File: config.mk
export PLATFORM = asap7
export DESIGN_NAME = network_depacketizer
export DESIGN_NICKNAME = d
export VERILOG_FILES = /design/src/rtl/network_depacketizer.sv
export SDC_FILE = /design/constraint.sdc
export NUM_CORES = 1
export LEC_CHECK = 0
export BUFFER_PORTS_ARGS = -buffer_cell BUFx2_ASAP7_75t_R
export CAP_MARGIN = 10
export CORE_UTILIZATION = 41
export CORNER = BC
export DETAILED_ROUTE_END_ITERATION = 8
export PLACE_DENSITY = 0.66
export SYNTH_ARGS = -nofsm -noshare
export SYNTH_HDL_FRONTEND = slang
export SYNTH_SLANG_ARGS = --single-unit
File: constraint.sdc
# times in ps, capacitances in fF
create_clock -name clk_i -period 690 [get_ports clk_i]
set_input_delay 172.5 -clock clk_i [delete_from_list [all_inputs] [get_ports clk_i]]
set_output_delay 172.5 -clock clk_i [all_outputs]
set_load 2 [all_outputs]
File: src/rtl/network_depacketizer.sv
`default_nettype none
// ============================================================================
//  Module   : network_depacketizer
//  Purpose  : Splits the packed flit stream leaving the network ejector into
//             a registered header channel and a payload stream with an
//             end-of-packet marker. Checks flit-type sequencing, bounds the
//             packet length, and reports protocol errors.
//  Revision : 1.0  - initial release
// ----------------------------------------------------------------------------
//  Ports
//    clk_i                 clock
//    rst_i                 asynchronous active-high reset
//    valid_i / ready_o     ejected flit handshake
//    data_i                packed flit {vn, broadcast, type, flit}, flit in LSBs
//    header_valid_o        header slot occupied
//    header_ready_i        consumer takes header
//    header_flit_o         header flit body
//    header_broadcast_o    header broadcast field
//    header_vn_o           header virtual network id
//    header_has_payload_o  1 for header, 0 for header_tail
//    payload_valid_o       payload flit valid
//    payload_ready_i       payload consumer ready
//    payload_data_o        payload flit body
//    payload_last_o        final flit of packet
//    protocol_error_o      one-cycle error pulse
//    error_count_o         saturating error count
// ============================================================================
module network_depacketizer #(
    parameter int NetworkIfFlitWidth             = 64,
    parameter int NetworkIfFlitTypeWidth         = 2,
    parameter int NetworkIfBroadcastWidth        = 1,
    parameter int NetworkIfVirtualNetworkIdWidth = 2,
    parameter int MaxPayloadFlits                = 16,
    parameter int ErrorCountWidth                = 16,
    localparam int DataWidth = NetworkIfVirtualNetworkIdWidth + NetworkIfBroadcastWidth
                             + NetworkIfFlitTypeWidth + NetworkIfFlitWidth
) (
    input  logic                                      clk_i,
    input  logic                                      rst_i,
    input  logic                                      valid_i,
    output logic                                      ready_o,
    input  logic [DataWidth-1:0]                      data_i,
    output logic                                      header_valid_o,
    input  logic                                      header_ready_i,
    output logic [NetworkIfFlitWidth-1:0]             header_flit_o,
    output logic [NetworkIfBroadcastWidth-1:0]        header_broadcast_o,
    output logic [NetworkIfVirtualNetworkIdWidth-1:0] header_vn_o,
    output logic                                      header_has_payload_o,
    output logic                                      payload_valid_o,
    input  logic                                      payload_ready_i,
    output logic [NetworkIfFlitWidth-1:0]             payload_data_o,
    output logic                                      payload_last_o,
    output logic                                      protocol_error_o,
    output logic [ErrorCountWidth-1:0]                error_count_o
);

    localparam int FW = NetworkIfFlitWidth;
    localparam int TW = NetworkIfFlitTypeWidth;
    localparam int BW = NetworkIfBroadcastWidth;
    localparam int VW = NetworkIfVirtualNetworkIdWidth;

    // Counter must hold values 0..MaxPayloadFlits-1; the +1 keeps the width
    // non-zero when MaxPayloadFlits is 1.
    localparam int CntWidth = $clog2(MaxPayloadFlits + 1);

    // Flit type encodings shared with the network interface (net_common.h).
    localparam logic [TW-1:0] c_type_header      = TW'(0);
    localparam logic [TW-1:0] c_type_payload     = TW'(1);
    localparam logic [TW-1:0] c_type_tail        = TW'(2);
    localparam logic [TW-1:0] c_type_header_tail = TW'(3);

    localparam logic [CntWidth-1:0]        c_cnt_last = CntWidth'(MaxPayloadFlits - 1);
    localparam logic [ErrorCountWidth-1:0] c_err_max  = {ErrorCountWidth{1'b1}};

    typedef enum logic [0:0] {
        ST_IDLE    = 1'b0,
        ST_PAYLOAD = 1'b1
    } state_t;

    // ------------------------------------------------------------------------
    // Registered state
    // ------------------------------------------------------------------------
    state_t                r_state;
    logic [CntWidth-1:0]   r_cnt;
    logic [VW-1:0]         r_pkt_vn;

    logic                  r_header_valid;
    logic [FW-1:0]         r_header_flit;
    logic [BW-1:0]         r_header_bcast;
    logic [VW-1:0]         r_header_vn;
    logic                  r_header_has_payload;

    logic                  r_payload_valid;
    logic [FW-1:0]         r_payload_data;
    logic                  r_payload_last;

    logic                  r_error;
    logic [ErrorCountWidth-1:0] r_err_count;

    // ------------------------------------------------------------------------
    // Input field decode
    // ------------------------------------------------------------------------
    logic [FW-1:0] w_flit;
    logic [TW-1:0] w_type;
    logic [BW-1:0] w_bcast;
    logic [VW-1:0] w_vn;
    logic          w_is_head;
    logic          w_is_body;
    logic          w_slot_free;
    logic          w_payload_free;
    logic          w_ready;
    logic          w_accept;
    logic          w_flit_error;

    assign w_flit  = data_i[FW-1:0];
    assign w_type  = data_i[FW +: TW];
    assign w_bcast = data_i[FW+TW +: BW];
    assign w_vn    = data_i[FW+TW+BW +: VW];

    assign w_is_head = (w_type == c_type_header) || (w_type == c_type_header_tail);
    assign w_is_body = (w_type == c_type_payload) || (w_type == c_type_tail);

    // A slot draining this cycle counts as free so headers stream at full rate.
    assign w_slot_free    = !r_header_valid  || header_ready_i;
    assign w_payload_free = !r_payload_valid || payload_ready_i;

    // Ready is a function of state, register occupancy, consumer readies and
    // the flit type on data_i, never of valid_i. Flits that will be dropped as
    // errors are always accepted so a misbehaving source cannot wedge the link.
    always_comb begin
        w_ready = 1'b0;
        case (r_state)
            ST_IDLE:    w_ready = w_is_head ? w_slot_free : 1'b1;
            ST_PAYLOAD: w_ready = w_is_body ? w_payload_free : 1'b1;
            default:    w_ready = 1'b0;
        endcase
    end

    assign w_accept = valid_i && w_ready;

    // One error at most per accepted flit; the checks are ordered so that a
    // flit breaking several rules is still counted once.
    always_comb begin
        w_flit_error = 1'b0;
        if (w_accept) begin
            if (r_state == ST_IDLE) begin
                w_flit_error = !w_is_head;
            end else if (!w_is_body) begin
                w_flit_error = 1'b1;
            end else if (w_vn != r_pkt_vn) begin
                w_flit_error = 1'b1;
            end else if ((w_type == c_type_payload) && (r_cnt == c_cnt_last)) begin
                w_flit_error = 1'b1;
            end
        end
    end

    // ------------------------------------------------------------------------
    // Sequencing FSM with registered header slot, payload stage and errors
    // ------------------------------------------------------------------------
    always_ff @(posedge clk_i or posedge rst_i) begin
        if (rst_i) begin
            r_state              <= ST_IDLE;
            r_cnt                <= '0;
            r_pkt_vn             <= '0;
            r_header_valid       <= 1'b0;
            r_header_flit        <= '0;
            r_header_bcast       <= '0;
            r_header_vn          <= '0;
            r_header_has_payload <= 1'b0;
            r_payload_valid      <= 1'b0;
            r_payload_data       <= '0;
            r_payload_last       <= 1'b0;
            r_error              <= 1'b0;
            r_err_count          <= '0;
        end else begin
            r_error <= w_flit_error;
            if (w_flit_error && (r_err_count != c_err_max)) begin
                r_err_count <= r_err_count + ErrorCountWidth'(1);
            end

            // Drains; a load below in the same cycle takes precedence.
            if (r_header_valid && header_ready_i) begin
                r_header_valid <= 1'b0;
            end
            if (payload_ready_i) begin
                r_payload_valid <= 1'b0;
            end

            case (r_state)
                ST_IDLE: begin
                    if (w_accept && w_is_head) begin
                        r_header_valid       <= 1'b1;
                        r_header_flit        <= w_flit;
                        r_header_bcast       <= w_bcast;
                        r_header_vn          <= w_vn;
                        r_header_has_payload <= (w_type == c_type_header);
                        if (w_type == c_type_header) begin
                            r_state  <= ST_PAYLOAD;
                            r_cnt    <= '0;
                            r_pkt_vn <= w_vn;
                        end
                    end
                end
                ST_PAYLOAD: begin
                    // VN mismatches are still forwarded; only the error fires.
                    if (w_accept && w_is_body) begin
                        r_payload_valid <= 1'b1;
                        r_payload_data  <= w_flit;
                        if ((w_type == c_type_tail) || (r_cnt == c_cnt_last)) begin
                            // Either a proper tail or a forced truncation at the
                            // length limit; both close the packet here.
                            r_payload_last <= 1'b1;
                            r_state        <= ST_IDLE;
                        end else begin
                            r_payload_last <= 1'b0;
                            r_cnt          <= r_cnt + CntWidth'(1);
                        end
                    end
                end
                default: r_state <= ST_IDLE;
            endcase
        end
    end

    // ------------------------------------------------------------------------
    // Outputs
    // ------------------------------------------------------------------------
    assign ready_o              = w_ready;
    assign header_valid_o       = r_header_valid;
    assign header_flit_o        = r_header_flit;
    assign header_broadcast_o   = r_header_bcast;
    assign header_vn_o          = r_header_vn;
    assign header_has_payload_o = r_header_has_payload;
    assign payload_valid_o      = r_payload_valid;
    assign payload_data_o       = r_payload_data;
    assign payload_last_o       = r_payload_last;
    assign protocol_error_o     = r_error;
    assign error_count_o        = r_err_count;

endmodule
`default_nettype wire
=== Word-level counts from Yosys, hierarchy flattened ===
Cells that the tools add are included.
W data, S select, Z words.

* Flip-flop bits (word level): 160
* Output and inout bits: 153

* $add $sub $neg: 2
* Eq/ne operators: 10
* Muxes and demuxes: 25
* Bitwise operators: 1
* Reductions and logical operators: 19

{| class="wikitable"
|+ Operators with widths
! operator !! count
|-
| $mux W5 || 4
|-
| $mux W1 || 18
|-
| $add A16 B1 Y16 const B || 1
|-
| $ne A16 B16 Y1 const B || 1
|-
| $pmux W5 S2 || 1
|-
| $logic_and A1 B1 Y1 || 6
|-
| $ne A2 B1 Y1 const B || 3
|-
| $add A5 B1 Y5 const B || 1
|-
| $eq A5 B4 Y1 const B || 1
|-
| $logic_or A1 B1 Y1 || 5
|-
| $eq A2 B2 Y1 const B || 2
|-
| $pmux W1 S2 || 2
|-
| $reduce_and A2 Y1 || 2
|-
| $reduce_and A4 Y1 || 1
|-
| $logic_not A1 Y1 || 3
|-
| $reduce_and A3 Y1 || 1
|-
| $eq A2 B1 Y1 const B || 1
|-
| $logic_not A2 Y1 || 1
|-
| $ne A2 B2 Y1 || 1
|-
| $ne A2 B2 Y1 const B || 1
|-
| $not A1 Y1 || 1
|}

=== Depth between registers and ports, before layout ===
Gate-level depths: netlist of the first run.

* Word-level depth: 8
* Mapped depth: 8
* Depth with buffers taken out: 5

=== Worst setup path before layout of the first run ===
No wires, ideal clock.

* Path type: input to output
* Start: input data_i[65]
* End: output ready_o
* Arrival: 241.4 ps
* Data required time: 517.5 ps
* Path slack: 276.1 ps
* Stages: 3
* Buffers on the path: 0
* Path through: XOR2x2 OR4x1 AND2x2

* Longest elaborated chain between the ends: 4

{| class="wikitable"
|+ RTL lines
! what !! line !! source
|-
| start: declaration || 42 || <nowiki>input logic [DataWidth-1:0] data_i,</nowiki>
|-
| $eq A2 B1 Y1, or another cell as far along || 121 || <nowiki>assign w_is_body = (w_type == c_type_payload) || (w_type == c_type_tail);</nowiki>
|-
| $logic_or A1 B1 Y1 (on tied branches) || 121, 120 ||
|-
| $mux W1 (on tied branches) || 134, 133 ||
|-
| $pmux W1 S2 (*) || 132 || <nowiki>case (r_state)</nowiki>
|-
| end: declaration || 41 || <nowiki>output logic ready_o,</nowiki>
|}

Mark *: on every way between the ends. The rest lies on a longest branch, timed or not.

=== Worst setup path in the final report of the first run ===
Ends and elaborated chain as after synthesis.

==> flow_summary.ini, run 1 <==
[floorplanning]
start_util = 0.4186
fp.dieW_um = 18.23
std_cell_rows = 59
die_area_um2 = 332.4
core_area_um2 = 258.1
die_h_um = 18.23
io_pins = 227

[clock_network]
clock_path_buffers = 2
htreeDepth = 4
cts_tree = built
clock-sinks = 160
hold_buffers = 0
post_cts_resized = 0
cts.reportedPaths.clkPinSlew_ps = 13
clock_latency_ps = 63
cts_root_buf = BUFx4
cts_setup_buffers = 0
cts_inserted_buffers = 17

[timing]
setup_slack_ps = 237.0
drv_slew = 0
period_share = 0.6565
fmaxAchievable_ghz = 2.208
fin_setup_tns_ps = 0
rsz0062_at_grt = false
skew_ps = 4.434
holdWs_ps = 40.13
timing.final.crit_period_ps = 453.0
finalSetupViolations = 0
hold_violations = 0
slew_headroom = 0.3273
max_slew.worst_pin.slew_ps = 215.3

[global_route]
grt_max_degree = 84
grt_usage = 0.08285
overflow = 0
grt_pass1_vias = 6954
grt_pass1_wl_um = 3534

[finish]
antenna_cells = 0
fin_nets = 1173
multi_input_area_um2 = 36.76
post-route-util = 0.5353
fill_cells = 1423
seq_area_um2 = 60.65
drive_gt1_frac = 0.3888
syn2layout_area_growth_pct = 27.85

[hold_path]
hold_path_class = flop to flop

[drt]
wl_m3_um = 1030
wirelength_um = 2249
via_per_inst = 6.043
drtIter0Drc = 122
m2_length_um = 869
routedWlPerCell_um = 1.830
drtAntennaViolNets = 0
dr_total_vias = 7427
wl_m4_um = 230
first_pass_iters = 4
drc = 0

[power]
finalPower_uw = 1439
ir_drop_uv = 3748
leakage_uw = 0.06807
cellPowerDensity_mw_per_mm2 = 10410

[yosys]
ys_top_cells_by_count = INVx1 (165), DFFASRHQNx1 (160), OA21x2 (138)
synth.top_cell.area_share = 0.5614
netlist-cell-type-count = 39
synth-async-reset-ratio = 1.000
synth_most_common_cell = INVx1
netlist_area_um2 = 108.0
yosysTopAreaCell = DFFASRHQNx1
synth-seq-cells = 160
syn_area_per_cell_um2 = 0.1494
ys.flop_type = DFFASRHQNx1
ys_top_cells_by_area = DFFASRHQNx1 (56%), OA21x2 (13%), NAND2x1 (11%)
synthCells = 723
yosys_warnings = 1
seq_area_frac_synth = 0.5614

[placed_design]
port_buffers = 226
place_congestion = 0.5268
dp_slack_ps = 237.7
place_hpwl_um = 1646

[job]
maxCapViolCount = 0

[setup_path]
startpoint_type = input pin
cp_max_fo = 5
worst_setup_path_end_kind = primary output
worstPathRequired_ps = 518
crit_type = input pin to primary output
arrival_ps = 281

[status]
outcome = finished clean
critical path, stage by stage:
cell and delay [ps]:
BUFx2 17, XNOR2x1 22, OR4x1 34, AND2x2 19, BUFx2 15
per-stage QoR:
step	cell area [um^2]	cells
after floorplan	115.0	882
after global placement	132.2	1197
after detailed placement	132.6	1198
after CTS	138.1	1229
after global routing	138.1	1229
final	138.1	1229
cell type report:
type,instances,area share
well taps,118,0.02491
clock buffers,19,0.02692
multi-input cells,362,0.2661
clock inverters,12,0.01341
tie cells,160,0.05066
flip-flops and latches,160,0.4391
repair buffers,232,0.1260
inverters,166,0.05288
metal layers:
layer,vias to the layer above,global-route usage,share of wire
M7,-,0,0
M6,0,0,0
M5,0,0.03091,0.052
M4,135,0.03014,0.10
M3,458,0.1539,0.46
M2,4039,0.1972,0.39
M1,2795,-,-
cells in the final DEF, fill, tap and decap left out, types with 3 or more instances in the layout:
master       instances
BUFx2              226
INVx1              164
DFFASRHQNx1        160
TIEHIx1            160
OA21x2             138
NAND2x1            135
BUFx10              16
XNOR2x1             10
OR4x1               10
OA211x2              8
NOR2x1               8
XNOR2x2              5
OR3x1                5
INVx5                5
OAI21x1              4
AND3x1               4
AND3x2               3
AND2x2               3
AOI21x1              3
INVx3                3
BUFx6f               3
worst paths after layout:
path / from / endpoint / slack, ps / cells past startpoint
max: data_i[65] / ready_o / 237 / 5
max reg2reg: r_state / header_flit_o[37] / 341 / 5
min in group asynchronous: rst_i / payload_data_o[12] / 124 / 2
min: error_count_o[15] / error_count_o[15] / 40 / 1
max in group asynchronous: rst_i / error_count_o[6] / 422 / 4
min reg2reg: error_count_o[15] / error_count_o[15] / 40 / 1
power breakdown:
group / internal [uW] / switching [uW]
Sequential: 503 / 99.2
Combinational: 282 / 242
Clock: 163 / 150
sequential cells by signal (all words and copies together) (netlist names):
register / cells
r_state: 1
header_vn_o: 2
payload_valid_o: 1
r_cnt: 5
payload_last_o: 1
header_has_payload_o: 1
protocol_error_o: 1
error_count_o: 16
header_broadcast_o: 1
r_pkt_vn: 2
payload_data_o: 64
header_valid_o: 1
header_flit_o: 64
cell families (layout without fill, tap and decap cells):
kind of cell,count (synthesis),in the layout,share of synthesized area
compound gates,164,164,0.1611
xor+xnor,16,16,0.02510
buf+inv,200,429,0.09811
flops,160,160,0.5614
other cells,1,160,0.0004049
simple gates,182,182,0.1538
No activity file was read; power rests on OpenSTA's default activity.
==> run 2: changes to the inputs <==
Settings changed: ABC_AREA set to 1, PLACE_DENSITY 0.66 to 0.65.
Clock period 690 ps to 470 ps, I/O delays scaled along.
==> run 2 against run 1 <==
Die area grew 2.7%. Clock skew up 0.75 ps. Area after synthesis up 3.0%. Combinational power up 110%. Power is 84% higher. Worst setup slack got worse by 96 ps. Critical path depth down 1. Via count is 1.4% higher. Cell count grew 4.6%. Non-clock buffer count is 5 higher. Core utilization is 0.10 points higher. Largest power group is now combinational cells.
==> flow_summary.ini, run 2 <==
[status]
outcome = finished clean

[timing]
period_share = 0.6994
slew_headroom = 0.5060
setup_slack_ps = 141.3
fin_setup_tns_ps = 0
hold_violations = 0
drv_slew = 0
timing.final.crit_period_ps = 328.7
skew_ps = 5.180
fmaxAchievable_ghz = 3.042
rsz0062_at_grt = false
finalSetupViolations = 0
max_slew.worst_pin.slew_ps = 158.1

[drt]
m2_length_um = 863
drc = 0
first_pass_iters = 3
drtIter0Drc = 207
routedWlPerCell_um = 1.781
wl_m3_um = 1061
dr_total_vias = 7534
wirelength_um = 2289
wl_m4_um = 233
via_per_inst = 5.863
drtAntennaViolNets = 0

[floorplanning]
die_h_um = 18.48
die_area_um2 = 341.4
fp.dieW_um = 18.48
start_util = 0.4186
core_area_um2 = 265.9
std_cell_rows = 60
io_pins = 227

[job]
maxCapViolCount = 0

[finish]
final_cell_mix = BUFx2 (226), INVx1 (169), NOR2x1 (161), DFFASRHQNx1 (160), TIEHIx1 (160)
syn2layout_area_growth_pct = 28.12
drive_gt1_frac = 0.3021
fill_cells = 1477
instances_no_fill = 1285
antenna_cells = 0
fin_nets = 1226
layout_commonest_cell = BUFx2

[placed_design]
dp.cells = 1253
dp_slack_ps = 132.1
place_hpwl_um = 1726
port_buffers = 226
place_congestion = 0.5198

[yosys]
yosysTopAreaCell = DFFASRHQNx1
synth_xor_area_frac = 0.01454
synth_most_common_cell = INVx1
synth_comb_area_leader = simple AND/OR/NAND/NOR gates
synth_compound_area_frac = 0.1442
synth.top_cell.area_share = 0.5449
synthCells = 769
ys.flop_type = DFFASRHQNx1
yosys_warnings = 1
netlist-cell-type-count = 31
ys_top_cells_by_count = INVx1 (170), NOR2x1 (161), DFFASRHQNx1 (160)
seq_area_frac_synth = 0.5449
synth-async-reset-ratio = 1.000
synth-adder-area-share = 0
syn_area_per_cell_um2 = 0.1448
ys_top_cells_by_area = DFFASRHQNx1 (54%), NOR2x1 (13%), AO21x1 (7.6%)
netlist_area_um2 = 111.3
synth-seq-cells = 160
synth-simple-area-share = 0.1927

[global_route]
grt_pass1_vias = 7103
grt_pass1_wl_um = 3605
overflow = 0
grt_max_degree = 57
grt_usage = 0.08080

[setup_path]
critical_path.top_delay_family = flip-flops
crit_slowest_cell = DFFASRHQNx1
cp_num_buf_inv = 2
worstPathRequired_ps = 353
arrival_ps = 211
cp_max_fo = 8
worst_setup_path_end_kind = primary output
startpoint_type = flop
cpPeakStageDelay_ps = 67
crit_type = flop to primary output
cp_cell_sequence = INVx1 -> OAI21x1 -> NAND2x1 -> BUFx2

[clock_network]
hold_buffers = 0
htreeDepth = 4
post_cts_resized = 0
clock-sinks = 160
clock_latency_ps = 63
cts_setup_buffers = 0
cts.reportedPaths.clkPinSlew_ps = 14
cts_tree = built
clock_path_buffers = 2
cts_inserted_buffers = 17
cts_root_buf = BUFx4

[power]
leakage_uw = 0.06309
cellPowerDensity_mw_per_mm2 = 18570
ir_drop_uv = 7430

[hold_path]
hold_path_class = flop to flop
## run 2: changes by cell type after synthesis, moves of 39 or more
cell and delta:
AO21x2 +39, NOR2x1 +153, NAND2x1 -116, OA21x2 -135, AO21x1 +95
## run 2: final cells by class
class	count	area, um^2	share of cell area
Inverter	173	7.698	0.05398
Clock buffer	18	3.543	0.02484
Multi-Input combinational cell	403	39.15	0.2745
Clock inverter	14	3.295	0.02310
Timing Repair Buffer	237	17.79	0.1247
Sequential cell	160	60.65	0.4253
Tap cell	120	3.499	0.02453
Tie cell	160	6.998	0.04907
## run 2: per-stage QoR
stage | utilization | total power [uW] | hold slack [ps] | instance area [um^2]
finish | 0.5363 | 2649 | 38.61 | 142.6
global route | 0.5363 | 2746 | 40.02 | 142.6
CTS | 0.5363 | 2672 | 38.80 | 142.6
detailed placement | 0.5106 | 2191 | 38.36 | 135.8
global placement | 0.5106 | 2182 | 38.47 | 135.8
floorplan | - | 1848 | 37.07 | 118.3
## run 2: routing by layer
metal | vias up | part of all wire | track usage
M1 | 2908 | - | -
M2 | 4050 | 0.38 | 0.1854
M3 | 422 | 0.46 | 0.1537
M4 | 148 | 0.10 | 0.03217
M5 | 4 | 0.057 | 0.02910
M6 | 2 | 0 | 0
M7 | - | 0 | 0
## run 2: where the power goes
part / internal (uW) / switching [uW] / leakage (uW)
logic: 569 / 547 / 0.0400
clock network: 238 / 242 / 0.00472
registers: 855 / 198 / 0.0184
total: 1660 / 987 / 0.0631
## run 2: worst paths after layout
kind                                       from  slack (ps)  cells past startpoint                    to
setup / recovery                        r_state         141                      4               ready_o
hold / removal             header_has_payload_o          39                      1  header_has_payload_o
setup reg to reg                        r_state         193                      4    payload_data_o[41]
hold reg to reg            header_has_payload_o          39                      1  header_has_payload_o
max in group asynchronous                 rst_i         288                      3    payload_data_o[61]
min in group asynchronous                 rst_i          73                      2    payload_data_o[27]
## run 2: cell families (layout without fill, tap and decap cells)
family,Yosys count,count (layout)
AND/OR/NAND/NOR,226,226
other,1,160
flip-flops,160,160
XOR/XNOR,10,10
buffers and inverters,205,442
AO/OA/AOI/OAI,167,167
## run 2: worst reg2reg max path, stage delays in order (launching register included)
cell and delay (ps):
DFFASRHQNx1 67, INVx1 34, AND4x2 82, BUFx6f 49, AO21x2 30
